## config.mk

```make
export PLATFORM = ihp-sg13g2
export DESIGN_NAME = tdm_slot_scheduler
export DESIGN_NICKNAME = d
export VERILOG_FILES = /design/src/rtl/tdm_slot_scheduler.sv
export SDC_FILE = /design/constraint.sdc
export NUM_CORES = 1
export LEC_CHECK = 0
export ABC_AREA = 1
export BUFFER_PORTS_ARGS = -buffer_cell sg13g2_buf_4
export CORE_MARGIN = 20
export CORE_UTILIZATION = 30
export DETAILED_ROUTE_END_ITERATION = 12
export GPL_ROUTABILITY_DRIVEN = 0
export PLACE_DENSITY = 0.47
export RECOVER_POWER = 25
export SYNTH_ARGS = -nofsm -noshare
export SYNTH_HDL_FRONTEND = slang
export SYNTH_SLANG_ARGS = --single-unit
```

## constraint.sdc

```tcl
create_clock -name clk -period 1.7 [get_ports clk]
set_input_delay 0.34 -clock clk [delete_from_list [all_inputs] [get_ports clk]]
set_output_delay 0.34 -clock clk [all_outputs]
set_load 0.02 [all_outputs]
```

## src/rtl/tdm_slot_scheduler.sv

```systemverilog
// Slot scheduler/arbiter for a shared 4-input TDM channel: fixed slot order or work-conserving round-robin.
// Optional fixed-mode drop counter (drop_cnt port) is built when TDM_DROP_CNT_EN is defined.

module tdm_slot_lane #(
   parameter int DW = 2
) (
   input  logic          req,
   input  logic          en,
   input  logic          sel,
   input  logic [DW-1:0] din,
   output logic          elig,
   output logic [DW-1:0] dout
);
   assign elig = req & en;
   assign dout = sel ? din : '0;
endmodule

module tdm_slot_scheduler #(
   parameter int DW          = 2,
   parameter int HOLD_CYCLES = 1
) (
   input  logic          clk,
   input  logic          rst,
   input  logic [3:0]    req,
   input  logic [DW-1:0] in0,
   input  logic [DW-1:0] in1,
   input  logic [DW-1:0] in2,
   input  logic [DW-1:0] in3,
   input  logic          cfg_load,
   input  logic [3:0]    cfg_slot_en,
   input  logic          cfg_mode,
   output logic [DW-1:0] out,
   output logic          out_valid,
   output logic [3:0]    grant,
   output logic [1:0]    ch_id,
   output logic          frame_start
`ifdef TDM_DROP_CNT_EN
   ,
   output logic [7:0]    drop_cnt
`endif
);
   localparam int HW = (HOLD_CYCLES > 1) ? $clog2(HOLD_CYCLES) : 1;
   localparam logic [HW-1:0] HOLD_LAST = HW'(HOLD_CYCLES - 1);

   typedef enum logic {IDLE, SERVE} state_t;

   state_t              state, state_nxt;
   logic                mode, mode_nxt;
   logic [3:0]          slot_en, slot_en_nxt;
   logic                pend_mode, pend_mode_nxt;
   logic [3:0]          pend_en, pend_en_nxt;
   logic                pend_vld, pend_vld_nxt;
   logic [1:0]          ptr, ptr_nxt;
   logic [1:0]          last_served, last_nxt;
   logic [HW-1:0]       hold_cnt, hold_nxt;
   logic [DW-1:0]       out_nxt;
   logic                vld_nxt;
   logic [3:0]          grant_nxt;
   logic [1:0]          ch_nxt;
   logic                fs_nxt;

   logic [3:0][DW-1:0]  din, dout_l;
   logic [3:0]          elig, sel_oh;
   logic [DW-1:0]       sel_data;
   logic                boundary, apply, mode_chg, eff_mode;
   logic [3:0]          eff_en;
   logic [1:0]          eff_ptr, eff_last, idx, win, sel_idx;
   logic                win_found, slot_hit;

   assign din = {in3, in2, in1, in0};

   // hold_cnt==0 marks a slot/arbitration edge; pending config lands only there
   always_comb begin
      boundary = (hold_cnt == '0);
      apply    = boundary & pend_vld & (mode | (ptr == 2'd0));
      mode_chg = apply & (pend_mode != mode);
      eff_mode = apply ? pend_mode : mode;
      eff_en   = apply ? pend_en : slot_en;
      eff_ptr  = mode_chg ? 2'd0 : ptr;
      eff_last = mode_chg ? 2'd3 : last_served;
   end

   for (genvar i = 0; i < 4; i++) begin : g_lane
      tdm_slot_lane #(.DW(DW)) u_lane (
         .req  (req[i]),
         .en   (eff_en[i]),
         .sel  (sel_oh[i]),
         .din  (din[i]),
         .elig (elig[i]),
         .dout (dout_l[i])
      );
   end

   // round-robin search starting just after the last served channel
   always_comb begin
      win_found = 1'b0;
      win       = eff_last;
      idx       = eff_last;
      for (int k = 1; k <= 4; k++) begin
         idx = eff_last + 2'(k);
         if (!win_found && elig[idx]) begin
            win_found = 1'b1;
            win       = idx;
         end
      end
   end

   always_comb begin
      sel_idx  = eff_mode ? win : eff_ptr;
      sel_oh   = 4'b0001 << sel_idx;
      slot_hit = eff_mode ? win_found : elig[eff_ptr];
      sel_data = '0;
      for (int i = 0; i < 4; i++) sel_data = sel_data | dout_l[i];
   end

   always_comb begin
      state_nxt     = state;
      mode_nxt      = mode;
      slot_en_nxt   = slot_en;
      pend_mode_nxt = pend_mode;
      pend_en_nxt   = pend_en;
      pend_vld_nxt  = pend_vld;
      ptr_nxt       = ptr;
      last_nxt      = last_served;
      hold_nxt      = hold_cnt;
      out_nxt       = out;
      vld_nxt       = out_valid;
      grant_nxt     = 4'b0000;
      ch_nxt        = ch_id;
      fs_nxt        = 1'b0;

      if (!boundary) begin
         hold_nxt = hold_cnt - HW'(1);
      end else begin
         if (apply) begin
            mode_nxt     = pend_mode;
            slot_en_nxt  = pend_en;
            pend_vld_nxt = 1'b0;
            ptr_nxt      = eff_ptr;
            last_nxt     = eff_last;
         end
         if (!eff_mode) begin
            // fixed: the slot is consumed whether or not it is used
            state_nxt = SERVE;
            hold_nxt  = HOLD_LAST;
            ch_nxt    = eff_ptr;
            fs_nxt    = (eff_ptr == 2'd0);
            ptr_nxt   = eff_ptr + 2'd1;
            vld_nxt   = slot_hit;
            if (slot_hit) begin
               out_nxt   = sel_data;
               grant_nxt = sel_oh;
            end
         end else if (slot_hit) begin
            state_nxt = SERVE;
            hold_nxt  = HOLD_LAST;
            out_nxt   = sel_data;
            vld_nxt   = 1'b1;
            grant_nxt = sel_oh;
            ch_nxt    = win;
            last_nxt  = win;
         end else begin
            state_nxt = IDLE;
            hold_nxt  = '0;
            vld_nxt   = 1'b0;
         end
      end

      // a load coinciding with an apply survives for the next boundary
      if (cfg_load) begin
         pend_en_nxt   = cfg_slot_en;
         pend_mode_nxt = cfg_mode;
         pend_vld_nxt  = 1'b1;
      end
   end

   always_ff @(posedge clk or negedge rst) begin
      if (!rst) begin
         state       <= IDLE;
         mode        <= 1'b0;
         slot_en     <= 4'b1111;
         pend_mode   <= 1'b0;
         pend_en     <= 4'b1111;
         pend_vld    <= 1'b0;
         ptr         <= 2'd0;
         last_served <= 2'd3;
         hold_cnt    <= '0;
         out         <= '0;
         out_valid   <= 1'b0;
         grant       <= 4'b0000;
         ch_id       <= 2'd0;
         frame_start <= 1'b0;
      end else begin
         state       <= state_nxt;
         mode        <= mode_nxt;
         slot_en     <= slot_en_nxt;
         pend_mode   <= pend_mode_nxt;
         pend_en     <= pend_en_nxt;
         pend_vld    <= pend_vld_nxt;
         ptr         <= ptr_nxt;
         last_served <= last_nxt;
         hold_cnt    <= hold_nxt;
         out         <= out_nxt;
         out_valid   <= vld_nxt;
         grant       <= grant_nxt;
         ch_id       <= ch_nxt;
         frame_start <= fs_nxt;
      end
   end

`ifdef TDM_DROP_CNT_EN
   logic [7:0] drop_q;

   // counts enabled fixed-mode slots that found no request
   always_ff @(posedge clk or negedge rst) begin
      if (!rst)
         drop_q <= 8'd0;
      else if (apply)
         drop_q <= 8'd0;
      else if (boundary && !eff_mode && eff_en[eff_ptr] && !req[eff_ptr] && (drop_q != 8'hFF))
         drop_q <= drop_q + 8'd1;
   end

   assign drop_cnt = drop_q;
`endif

endmodule

```

[Yosys cells after proc, flatten, opt, wreduce, memory -nomap -nowiden]
Cells that the tools add are included.
Cells by class
  add/subtract/negate cells: 5
  $lt $le $gt $ge: 5
  eq/ne operators: 4
  shifts and indexed selects: 1
  multiplexer cells: 45
  bitwise gates (word level): 12
  reduce and logical (&&, ||, !) cells: 13
Operators with widths (number)
  two-way mux 2 bit: 18
  two-way mux 1 bit: 19
  less-than comparator 2 x 3 -> 1 bit (second input constant): 5
  two-way mux 4 bit: 3
  binary-select mux 1 bit (select 2 bit): 5
  AND reduction 2 bit: 4
  AND 1 bit: 7
  != test 2 bit (second input constant): 3
  bitwise OR 2 bit: 3
  adder 2 x 1 -> 2 bit (second input constant): 2
  adder 2 bit (second input constant): 2
  logical NOT 2 bit: 2
  << shifter 1 x 2 -> 4 bit (first input constant): 1
  logical AND 1 bit: 3
  logical NOT 1 bit: 3
  nonzero test 2 bit: 1
  != test 1 bit: 1
  NOT 1 bit: 1
  bitwise OR 1 bit: 1
  subtractor 1 bit (second input constant): 1
Word-level totals
  flip-flop bits (word level): 26
  bits of input ports: 20
  output and inout bits: 10
  word-level logic and storage cells: 98

[Logic depth before layout (Yosys ltp)]
Gate-level depths: netlist of the first run.
  word-level depth: 24
  gate-level depth with buffers: 21
  gate-level depth less buffers: 21

[Modules after synthesis]
A second synthesis of the first run with hierarchy kept.
Unflattened totals
  cells, all modules: 197
  area, all modules: 2649.0 um^2
Modules (own cells, without submodules)
  tdm_slot_scheduler: instances 1, cells each 173, area an instance 2445.8 um^2, seq. area each 1224.7 um^2
  tdm_slot_lane: instances 4, cells each 6, area an instance 50.8 um^2, seq. area each 0.0 um^2

[Worst setup path before layout of the first run]
Ideal clock, no wire load.
  path type: register -> register
  start: register ptr[1]
  end: register out[0]
  setup time: 118 ps
  arrival: 1480 ps
  required time: 1582 ps
  setup slack: 102 ps
  cell stages (with the launch flop): 19
  buffers on the path: 0
  period minus slack after synthesis: 1598 ps
  cell sequence: dfrbpq_1 -> inv_4 -> nand2_2 -> nand2_2 -> nand2_2 -> nor2b_2 -> nor2b_2 -> inv_4 -> nand2_2 -> nand2_2 -> nand2_2 -> nand3_1 -> nand4_1 -> nand3_1 -> nand2_1 -> nor2b_1 -> nor2_1 -> nor2b_2 -> nor2b_2
Between the ends
  cells in the longest elaborated chain, start to end: 24
  elaborated cells on any way between the ends: 50
  those cells by class: 3 x add/sub; 1 x shift; 28 x mux; 10 x bitwise; 8 x reduce/logical
Ends and longest elaborated chain
  start: declaration: RTL line 53  | logic [1:0] ptr, ptr_nxt;
  start signal: assignment: RTL line 200  | ptr <= ptr_nxt;
  logical NOT 2 bit: RTL line 75  | apply = boundary & pend_vld & (mode | (ptr == 2'd0));
  bitwise OR 1 bit: RTL line 75
  AND 1 bit: RTL line 75
  AND 1 bit: RTL line 76  | mode_chg = apply & (pend_mode != mode);
  two-way mux 2 bit: RTL line 80  | eff_last = mode_chg ? 2'd3 : last_served;
  adder 2 x 1 -> 2 bit: RTL line 100  | idx = eff_last + 2'(k);
  binary-select mux 1 bit (select 2 bit): RTL line 101  | if (!win_found && elig[idx]) begin
  two-way mux 1 bit (not written as such): RTL line 101
  [... 6 more ...]
  two-way mux 1 bit: RTL line 101
  logical NOT 1 bit: RTL line 101
  logical AND 1 bit: RTL line 101
  two-way mux 2 bit: RTL line 101
  two-way mux 2 bit: RTL line 109  | sel_idx = eff_mode ? win : eff_ptr;
  << shifter 1 x 2 -> 4 bit: RTL line 110  | sel_oh = 4'b0001 << sel_idx;
  two-way mux 2 bit: RTL line 15  | assign dout = sel ? din : '0;
  bitwise OR 2 bit (3 in a row): RTL line 113  | for (int i = 0; i < 4; i++) sel_data = sel_data | dout_l[i];
  end signal: assignment: RTL line 203  | out <= out_nxt;
  end: declaration: RTL line 32  | output logic [DW-1:0] out,
Several ways; a longest one is shown, not always the timed one. The select of a mux whose other input is x is not followed.
A chain may end at the register's enable or synchronous reset.

[Worst setup path in the final report of the first run]
  start: register ptr[1]
  end: register out[1]
Same word-level chain as after synthesis.

==> results.txt, run 1 <==
- The run finished, with violations left.
- The final reports fail on negative setup slack.
- Clock latency on the worst-skew pair: 0.20 ns
* Clock tree from TritonCTS: done
- In this run the tool buffered the top-level ports with 29 buffer cells.
- Critical path cell sequence: inv_4 > nand2_2 > nand2_2 > nand2_2 > nor2b_2 > nor2b_2 > nand2_1 > buf_1 > buf_1 > buf_1 > buf_1 > buf_1 > a21oi_1 > nand4_1 > nand2_2 > nor2_1 > nor2b_2 > nor2_1
- After clock tree synthesis, the clock-pin slew on the worst setup and hold paths is 0.05 ns.
- Largest area contributor in the synthesized netlist: sg13g2_dfrbpq_1
* Sink of the worst hold path: pend_en[0]$_DFFE_PN1P_
- Signed area change from the synthesized netlist to the final layout: 49.51%
- Number of warnings printed during yosys synthesis: 1
- In the final layout, the multi-input gates occupy 0.001132 mm2.
- The count of pins over their slew limit came to 0.
- The tree built by TritonCTS fans out to 25 sinks.
* Average cell area after synthesis: 14.91 um2
* Leading cell types in the layout, fill and taps excluded: 79 x sg13g2_buf_1, 37 x sg13g2_buf_4, 24 x sg13g2_nor2_1, 22 x sg13g2_dfrbpq_1
- Die extent in x: 129.7 um
* Buffer levels on the longest clock path: 2
* Wire length of the first global-routing pass: 8.812 mm
- For the worst flop-to-flop path, the logic depth is 18.
* Category of cells accounting for the largest share of critical-path delay: simple AND/OR/NAND/NOR gates
- Skew final: 0.003960 ns
- Worst hold-check path type: input port to flip-flop
* Maximum number of pins on one net before global-route repair: 8
- Dominant cell type by count on the critical path: sg13g2_buf_1
- FF-to-FF setup slack: -0.09 ns
* Area of the mapped netlist: 0.002415 mm2
* Total grt overflow: 0
- Register area share after synthesis: 0.5071
* Total routing usage reported by global routing: 0.04595
- Final setup violation count: 8
* Std-Cell Rows: 23
* Number of failing hold endpoints at the final stage: 0
- In this run the most critical hold path is launched from cfg_slot_en[0].
* Synthesized instance count: 162
- Num CTS Buffers: 5
- WP data required: 1.78 ns
* Filler cell count in the final layout: 509
- The critical path contains buffers and inverters numbering 6 combined.
- Transition time at the pin with the least slew margin: 0.2447 ns
- Post-route cell area: 0.003611 mm2
* Largest cells by area after synthesis: sg13g2_dfrbpq_1 51%, sg13g2_nand3_1 7.9%, sg13g2_nand2_1 7.5%
- The repair_antennas step left the layout with diodes totalling 0.
- Syn_nets: 182
* Ports placed on the boundary: 30
* Relative max-transition margin: 0.9024
- Synthesis instantiated 23 different standard cells from the library.
* Die Span Y: 129.7 um
* Nets: 302
- After detailed placement, the total cell area comes to 0.003210 mm2.
- Setup CP Type: flip-flop to flip-flop
- In the routed design, unresolved DRC markers number 0.
* Worst reg2reg path startpoint: ptr[1]$_DFFE_PN0P_
* Type of destination of the critical path: flip-flop
* Vias/cell: 4.880
* Post-route worst setup slack: -0.09102 ns
- Share of layout cells above drive strength 1: 0.2721
* CTS H-tree lvls: 2
- Delay of the slowest cell on the worst path: 0.20 ns
* Via total after detailed routing: 1381
- Yosys top cell area share: 0.5071
* Most frequent standard cell in the layout excluding fill and tap cells: sg13g2_buf_1
* Final clock period utilization by the worst path: 1.054
- Number of DRC markers after the initial detailed-route iteration: 41
- For this run, the top clock speed supported by timing is 0.5583 GHz.
* Unrepaired setup endpoints after global routing: yes
* Largest fanout on the critical path: 7
- The root buffer cell chosen for the clock tree is sg13g2_buf_4.
- Total wirelength of the detailed-routed design: 5.437 mm
- Post-layout min period: 1.791 ns
- The initial antenna violation count was 0.
- Data on the critical path arrives at its endpoint at 1.87 ns.
- CORE AREA: 0.007762 mm2
* Slowest library cell on the worst path: sg13g2_dfrbpq_2
- Vias in the first global route: 1499
- The floorplan step defined a die boundary enclosing 0.01683 mm2.
- The number of max-fanout violations in the final report is 0.
* Flops & latches, synth: 25
- The worst setup path is launched from a flip-flop.
- After detailed routing, the average wire length per cell comes to 19.21 um.
- Hold path depth: 2
* Initial standard-cell utilization of the core: 0.3111
* Reg2reg end: out[1]$_DFFE_PN0P_
- During tapcell insertion the tool placed 0 well taps.
- Iteration count of the initial detailed-routing pass: 4
- Once detailed placement completed, the half-perimeter wirelength came to 4.158 mm.
- The count of nets left with antenna violations once routing finished came out at 0.
- Across the run, the number of max-cap violations was 0.
- Registers take 0.001230 mm2.
==> cells in the mapped netlist, drive strengths merged <==
library cell / number
nand2: 37
nor2: 27
dfrbpq: 25
nand3: 21
inv: 14
a21oi: 12
nor2b: 9
nand4: 4
and2: 2
nor3: 2
o21ai: 2
a21o: 1
buf: 1
mux2: 1
nand2b: 1
nand3b: 1
or3: 1
xor2: 1
==> timing repair <==
action / in CTS / in global routing
setup buffers: 28 / 10
pin swaps: 11 / 6
gates resized for setup: 11 / 5
setup endpoints to repair: 3 / 10
hold buffers: 0 / 0
==> flip-flops by register name, summed over array words and instances, names as in the netlist <==
register / flops
pend_mode: 1
ch_id: 2
out: 2
grant: 4
frame_start: 1
pend_en: 4
mode: 1
last_served: 2
slot_en: 4
ptr: 2
pend_vld: 1
out_valid: 1
==> per-stage QoR <==
stage,worst slack [ns],setup TNS [ns],hold WS [ns],instances,utilization
after floorplan,0.1024,0,0.2678,162,-
after global placement,-0.04400,-0.08755,0.2812,240,0.4135
after detailed placement,-0.1043,-0.1744,0.2935,240,0.4135
after CTS,-0.03778,-0.09012,0.2766,275,0.4556
after global routing,-0.2619,-2.030,0.2650,283,0.4652
final,-0.09102,-0.5586,0.2807,283,0.4652
==> worst max-delay path by stage <==
stage / from / end / cells after the start
floorplan: ptr[1]$_DFFE_PN0P_ / out[0]$_DFFE_PN0P_ / 18
global placement: ptr[1]$_DFFE_PN0P_ / out[0]$_DFFE_PN0P_ / 18
detailed placement: ptr[1]$_DFFE_PN0P_ / out[1]$_DFFE_PN0P_ / 20
CTS: ptr[1]$_DFFE_PN0P_ / out[1]$_DFFE_PN0P_ / 21
global route: ptr[1]$_DFFE_PN0P_ / out[1]$_DFFE_PN0P_ / 20
finish: ptr[1]$_DFFE_PN0P_ / out[1]$_DFFE_PN0P_ / 18
==> layer usage <==
metal	share of wire	routed length, um	global-route usage
Metal2	0.61	3292	0.1268
Metal5	0	0	0
Metal3	0.39	2097	0.06525
Metal4	0.0086	47	0
==> kinds of logic (layout without fill, tap and decap cells) <==
kind of cell / after synthesis / in the layout / synth area share
DFF: 25 / 25 / 0.5071
muxes: 1 / 1 / 0.007513
and+or+nand+nor: 105 / 105 / 0.3794
buffers and inverters: 15 / 136 / 0.04207
xor gates and xnor gates: 1 / 1 / 0.006011
AOI/OAI and AO/OA: 15 / 15 / 0.05785
==> final cells by class <==
type	instances	share of cell area
Inverter	14	0.02613
Clock inverter	3	0.004523
Clock buffer	5	0.02010
Multi-Input combinational cell	122	0.3136
Timing Repair Buffer	114	0.2950
Sequential cell	25	0.3407
Power of run 1 is left out: the tool's default activity adds up to more than one toggle a clock period on the data nets, which glitch-free logic cannot reach.
==> inputs of run 2 (changes only) <==
CORE_UTILIZATION = 40   (was 30)
PLACE_DENSITY = 0.6   (was 0.47)
==> run 2 against run 1 <==
Effect of this change: the run still ends with negative setup slack unresolved; worst hold slack better by 0.0038 ns; fmax is 3.7% lower; first-iteration DRC count is 61% higher; clock skew shrank 0.0011 ns; clock-buffer cell count did not move; sequential share of layout area grew 0.35 points; critical path depth decreased by 2; register-to-register slack worse by 0.07 ns; sequential cell count did not move; critical endpoint unchanged; largest cell class unchanged.
==> results.txt, run 2 (same netlist as run 1, synthesis figures left out) <==
- For this run, the slowest stage of the critical path takes 0.21 ns.
* Largest registers in the final layout: grant (4), pend_en (4), slot_en (4)
- Total routing usage reported by global routing: 0.05670
- The slowest stage of the critical path belongs to the cell sg13g2_o21ai_1.
* Wire length of the first global-routing pass: 8.676 mm
- Violated checks: negative setup slack
* Die extent in x: 117.7 um
- Maximum number of pins on one net before global-route repair: 9
- Setup CP Type: flip-flop to flip-flop
- Initial antenna violation count: 0
- Total wirelength of the detailed-routed design: 5.474 mm
* Initial standard-cell utilization of the core: 0.4351
- Buffers added on ports: 29
* Cell count after placement: 238
* Antenna Diode Count: 0
- Largest fanout on the critical path: 7
- STA puts the critical path data arrival time at 1.93 ns.
* CORE AREA: 0.005550 mm2
- Relative to the synthesized area, the layout overhead comes to 47.78%.
- Iteration count of the initial detailed-routing pass: 4
* Post-route worst setup slack: -0.1590 ns
- The final layout contains 295 nets.
- Buffer levels on the longest clock path: 2
* Dpl hpwl: 4.162 mm
- Result of the run: complete, but fails checks
- Summing all non-filler instances in the final layout gives an area of 0.003569 mm2.
- Transition time at the pin with the least slew margin: 0.2445 ns
- Leading cell types in the layout, fill and taps excluded: 74 x sg13g2_buf_1, 36 x sg13g2_buf_4, 23 x sg13g2_dfrbpq_1, 21 x sg13g2_nand3_1, 20 x sg13g2_nand2_2
- Die Span Y: 117.7 um
* Pins over their fanout limit: 0
* # DRC: 0
* Total grt overflow: 0
- Clk slew on worst S/H paths: 0.05 ns
- For this run, the share of the core covered by cells in the final layout is 0.6430.
- Number of DRC markers after the initial detailed-route iteration: 66
- Dividing the detail-routed wire length by the instance count gives 19.83 um.
* Type of origin of the critical path: flip-flop
- Dividing the detail-routed via count by the number of cells gives 5.192.
- Vias in the first global route: 1455
* WP data required: 1.77 ns
- Clock latency on the worst-skew pair: 0.20 ns
- Final clock period utilization by the worst path: 1.094
- Number of antenna-violating nets in the routed design: 0
- Final standard cell count with taps included and fillers excluded: 276
- Number of failing hold endpoints at the final stage: 0
* Worst hold-check path type: input port to flip-flop
- TritonCTS built the clock tree.
* Most frequent standard cell in the layout excluding fill and tap cells: sg13g2_buf_1
- Cell at the root of the clock tree: sg13g2_buf_4
* Number of buffers inserted for hold repair after clock tree synthesis: 0
- The worst setup path is captured at a flip-flop.
* Via total after detailed routing: 1433
- During I/O placement, the number of pins put on the boundary was 30.
- Slew Viols, Final: 0
* Share of layout cells above drive strength 1: 0.2862
* Instance area at placement: 0.003192 mm2
- Num CTS Buffers: 5
* Unrepaired setup endpoints after global routing: yes
- Across the routed clock network, the largest skew measured is 0.002899 ns.
- # Max-Cap Violations: 0
- Counting I/O delays and the setup requirement, the final critical path takes 1.859 ns.
* Die Outline Area: 0.01385 mm2
* CTS H-tree lvls: 2
- Critical path cell sequence: inv_4 > nand2_2 > nand2_2 > nand2_2 > nor2b_2 > nor2b_2 > o21ai_1 > nor2_2 > nor2_2 > nand4_1 > nand3_1 > buf_4 > nand3_1 > nand3_1 > nor2b_1 > nor2_1
* # Taps: 0
- Upper clock frequency limit: 0.5379 GHz
- Count of clock tree sinks: 25
- Setup violations remaining at the end of the flow were counted as 7.
- Relative max-transition margin: 0.9025
* Std-Cell Rows: 19
[run 2: routing by layer]
metal | wire [um] | up-vias | GRT usage
Metal1 | - | 778 | -
Metal2 | 3237 | 620 | 0.1601
Metal3 | 2059 | 35 | 0.07754
Metal4 | 177 | 0 | 0
Metal5 | 0 | - | 0
[run 2: worst paths after layout]
path | from | end | slack [ns] | cells past startpoint
setup / recovery | ptr[1]$_DFFE_PN0P_ | out[1]$_DFFE_PN0P_ | -0.16 | 16
max in group asynchronous | rst | out[0]$_DFFE_PN0P_ | 0.96 | 2
setup reg to reg | ptr[1]$_DFFE_PN0P_ | out[1]$_DFFE_PN0P_ | -0.16 | 16
min in group asynchronous | rst | pend_mode$_DFFE_PN0P_ | 0.43 | 1
hold / removal | cfg_slot_en[0] | pend_en[0]$_DFFE_PN1P_ | 0.28 | 2
hold reg to reg | ch_id[0]$_DFFE_PN0P_ | ch_id[0]$_DFFE_PN0P_ | 0.32 | 2
[run 2: stage by stage]
step	worst slack, ns	hold WS, ns	TNS [ns]
final	-0.1590	0.2846	-0.5715
after global routing	-0.3205	0.2774	-1.758
after CTS	-0.06046	0.2783	-0.2858
after detailed placement	-0.1252	0.3026	-0.2627
after global placement	-0.05549	0.2992	-0.1064
after floorplan	0.1024	0.2678	0
[run 2: final cells by class]
cell class	count	area, um2
fillers	294	1981
flip-flops and latches	25	1228
multi-input cells	122	1150
repair buffers	107	1005
inverters	14	96.16
clock buffers	5	72.58
clock inverters	3	16.33
[run 2: what timing repair did]
item,in CTS,in global routing
setup buffers,25,9
endpoints found under the setup margin,5,11
pin swaps,11,13
gates resized for setup,10,11
[run 2: critical path: cells and delay by family (launching register included)]
kind / cells / cell delay (ns)
buf+inv: 2 / 0.15
simple gates: 13 / 1.17
flops: 1 / 0.20
compound gates: 1 / 0.21
Power of run 2 is left out for the same reason.
==> inputs of run 3 (changes only) <==
SKIP_LAST_GASP = 1   (was unset)
==> run 3 against run 2 <==
Effect of this change: the run still ends with negative setup slack unresolved; sequential cell count unchanged; die area unchanged; final cell count unchanged; worst setup slack worse by 0.0036 ns; via count up 0.28%; routed wire length about the same; clock skew about the same; register-to-register slack about the same; sequential share of layout area up 0.088 points; cell area down 0.25%; critical endpoint unchanged.
==> results.txt, run 3 (same netlist as run 1, synthesis figures left out) <==
* Result of the run: complete, but fails checks
* Violated checks: negative setup slack
- Nets: 295
* Number of failing hold endpoints at the final stage: 0
- After detailed routing, the total wire length is 5.470 mm.
- In the routed design, unresolved DRC markers number 0.
- Buffer levels on the longest clock path: 2
* Clock tree from TritonCTS: done
* Antenna Diode Count: 0
- In this run the vertical extent of the chip is 117.7 um.
* Final clock period utilization by the worst path: 1.096
- Die Outline Area: 0.01385 mm2
* Skew final: 0.002899 ns
- Before antenna repair, the detailed router went through 4 iterations.
* Dpl hpwl: 4.162 mm
* Type of origin of the critical path: flip-flop
- CORE AREA: 0.005550 mm2
- Routed wl Metal3: 2.060 mm
- Setup repair after global routing could not meet its margin everywhere.
* # Taps: 0
* FF-to-FF setup slack: -0.16 ns
- Type of destination of the critical path: flip-flop
* Most frequent standard cell in the layout excluding fill and tap cells: sg13g2_buf_1
* Setup CP Type: flip-flop to flip-flop
* Worst hold-check path type: input port to flip-flop
- At the pin with the least slew margin, the transition time is 0.2444 ns.
- Critical path arrival: 1.94 ns
- Setup violations remaining at the end of the flow were counted as 7.
* Largest fanout on the critical path: 7
- Initial antenna violation count: 0
- The detail route stage leaves a number of antenna-violating nets equal to 0.
- Entering global routing, the biggest net connects 9 pins.
- The number of max-fanout violations in the final report was 0.
- Highest routed layer: Metal4
- In the layout the commonest cells are 74 x sg13g2_buf_1, 36 x sg13g2_buf_4, 23 x sg13g2_dfrbpq_1, 21 x sg13g2_nand3_1, 20 x sg13g2_nand2_2.
- Number of buffers inserted for hold repair after clock tree synthesis: 0
- Vias/cell: 5.207
* WP data required: 1.77 ns
* Upper clock frequency limit: 0.5369 GHz
* Wire length of the first global-routing pass: 8.676 mm
- Pre-CTS setup slack: -0.1252 ns
- Final routed wire length divided by cell count: 19.82 um
- Row generation in the floorplan step produced 19 rows.
* Post-route worst setup slack: -0.1626 ns
- Total routing usage reported by global routing: 0.05670
- The routed design uses 194 um of Metal4 wire.
- For this configuration, the core starts out at a cell density of 0.4351.
- Clock-pin slew was measured on the worst setup and hold paths at 0.05 ns.
- Die extent in x: 117.7 um
- The area growth from synthesis to layout is 47.41%.
* Total grt overflow: 0
- During placement, the flow inserted port buffers numbering 29.
- CTS H-tree lvls: 2
- The largest registers in the layout are grant (4), pend_en (4), slot_en (4).
- WL Metal2: 3.215 mm
- Across the run, the number of max-cap violations was 0.
- TritonCTS created 5 clock buffers.
- The number of global-route vias before repair is 1455.
- The tree built by TritonCTS fans out to 25 sinks.
- After filler insertion, the fill cell instance count of the layout stands at 295.
- Number of DRC markers after the initial detailed-route iteration: 76
* Post-layout min period: 1.863 ns
- Measured on the finished design, the core utilization comes to 0.6414.
- The count of pins over their slew limit is 0.
- Via total after detailed routing: 1437
- Measured against its own limit, the worst slew margin works out to 0.9025.
- Of the cells placed in the final design, the portion with a size suffix greater than 1 is 0.2790.
* Ports placed on the boundary: 30
* Clock latency on the worst-skew pair: 0.20 ns
- Cell at the root of the clock tree: sg13g2_buf_4
[run 3: cell types whose count changed in the layout (fill, tap and decap cells not counted)]
cell,before,now
sg13g2_nor3_1,1,2
sg13g2_inv_1,12,13
sg13g2_nor3_2,1,0
sg13g2_inv_2,2,1
[run 3: area by class of cell]
class	count	area (um2)	share of cell area
flip-flops and latches	25	1228	0.3451
multi-input cells	122	1143	0.3211
repair buffers	107	1005	0.2824
inverters	14	94.35	0.02650
clock buffers	5	72.58	0.02039
clock inverters	3	16.33	0.004587
[run 3: worst paths after layout]
path	from	endpoint	cells after the start
min in group asynchronous	rst	pend_mode$_DFFE_PN0P_	1
hold / removal	cfg_slot_en[0]	pend_en[0]$_DFFE_PN1P_	2
setup reg to reg	ptr[1]$_DFFE_PN0P_	out[1]$_DFFE_PN0P_	16
max in group asynchronous	rst	out[0]$_DFFE_PN0P_	2
setup / recovery	ptr[1]$_DFFE_PN0P_	out[1]$_DFFE_PN0P_	16
hold reg to reg	ch_id[0]$_DFFE_PN0P_	ch_id[0]$_DFFE_PN0P_	2
[run 3: per-layer routing]
| layer | vias up | track usage |
|---|---|---|
| Metal5 | - | 0 |
| Metal4 | 0 | 0 |
| Metal3 | 38 | 0.07754 |
| Metal2 | 621 | 0.1601 |
| Metal1 | 778 | - |
[run 3: timing repair]
item,4_1_cts,5_1_grt
setup endpoints to repair,5,11
pin swaps,11,13
gates resized for setup,10,9
gates cloned,0,0
setup buffers,25,9
[run 3: stage by stage]
stage,hold WS (ns),area (um2),instances,TNS (ns)
6_report,0.2846,3560,276,-0.5524
3_5_place_dp,0.3026,3192,238,-0.2627
5_1_grt,0.2774,3560,276,-1.788
4_1_cts,0.2783,3509,271,-0.2858
3_3_place_gp,0.2992,3192,238,-0.1064
2_1_floorplan,0.2678,2415,162,0
[run 3: worst max-delay path: stages, from the launching register on]
cell and delay [ns]:
sg13g2_dfrbpq_2 0.20, sg13g2_inv_4 0.03, sg13g2_nand2_2 0.05, sg13g2_nand2_2 0.05, sg13g2_nand2_2 0.10, sg13g2_nor2b_2 0.12, sg13g2_nor2b_2 0.12, sg13g2_o21ai_1 0.21
sg13g2_nor2_2 0.08, sg13g2_nor2_2 0.10, sg13g2_nand4_1 0.17, sg13g2_nand3_1 0.10, sg13g2_buf_4 0.12, sg13g2_nand3_1 0.11, sg13g2_nand3_1 0.08, sg13g2_nor2b_1 0.04
sg13g2_nor2_1 0.06
Power of run 3 is left out for the same reason.
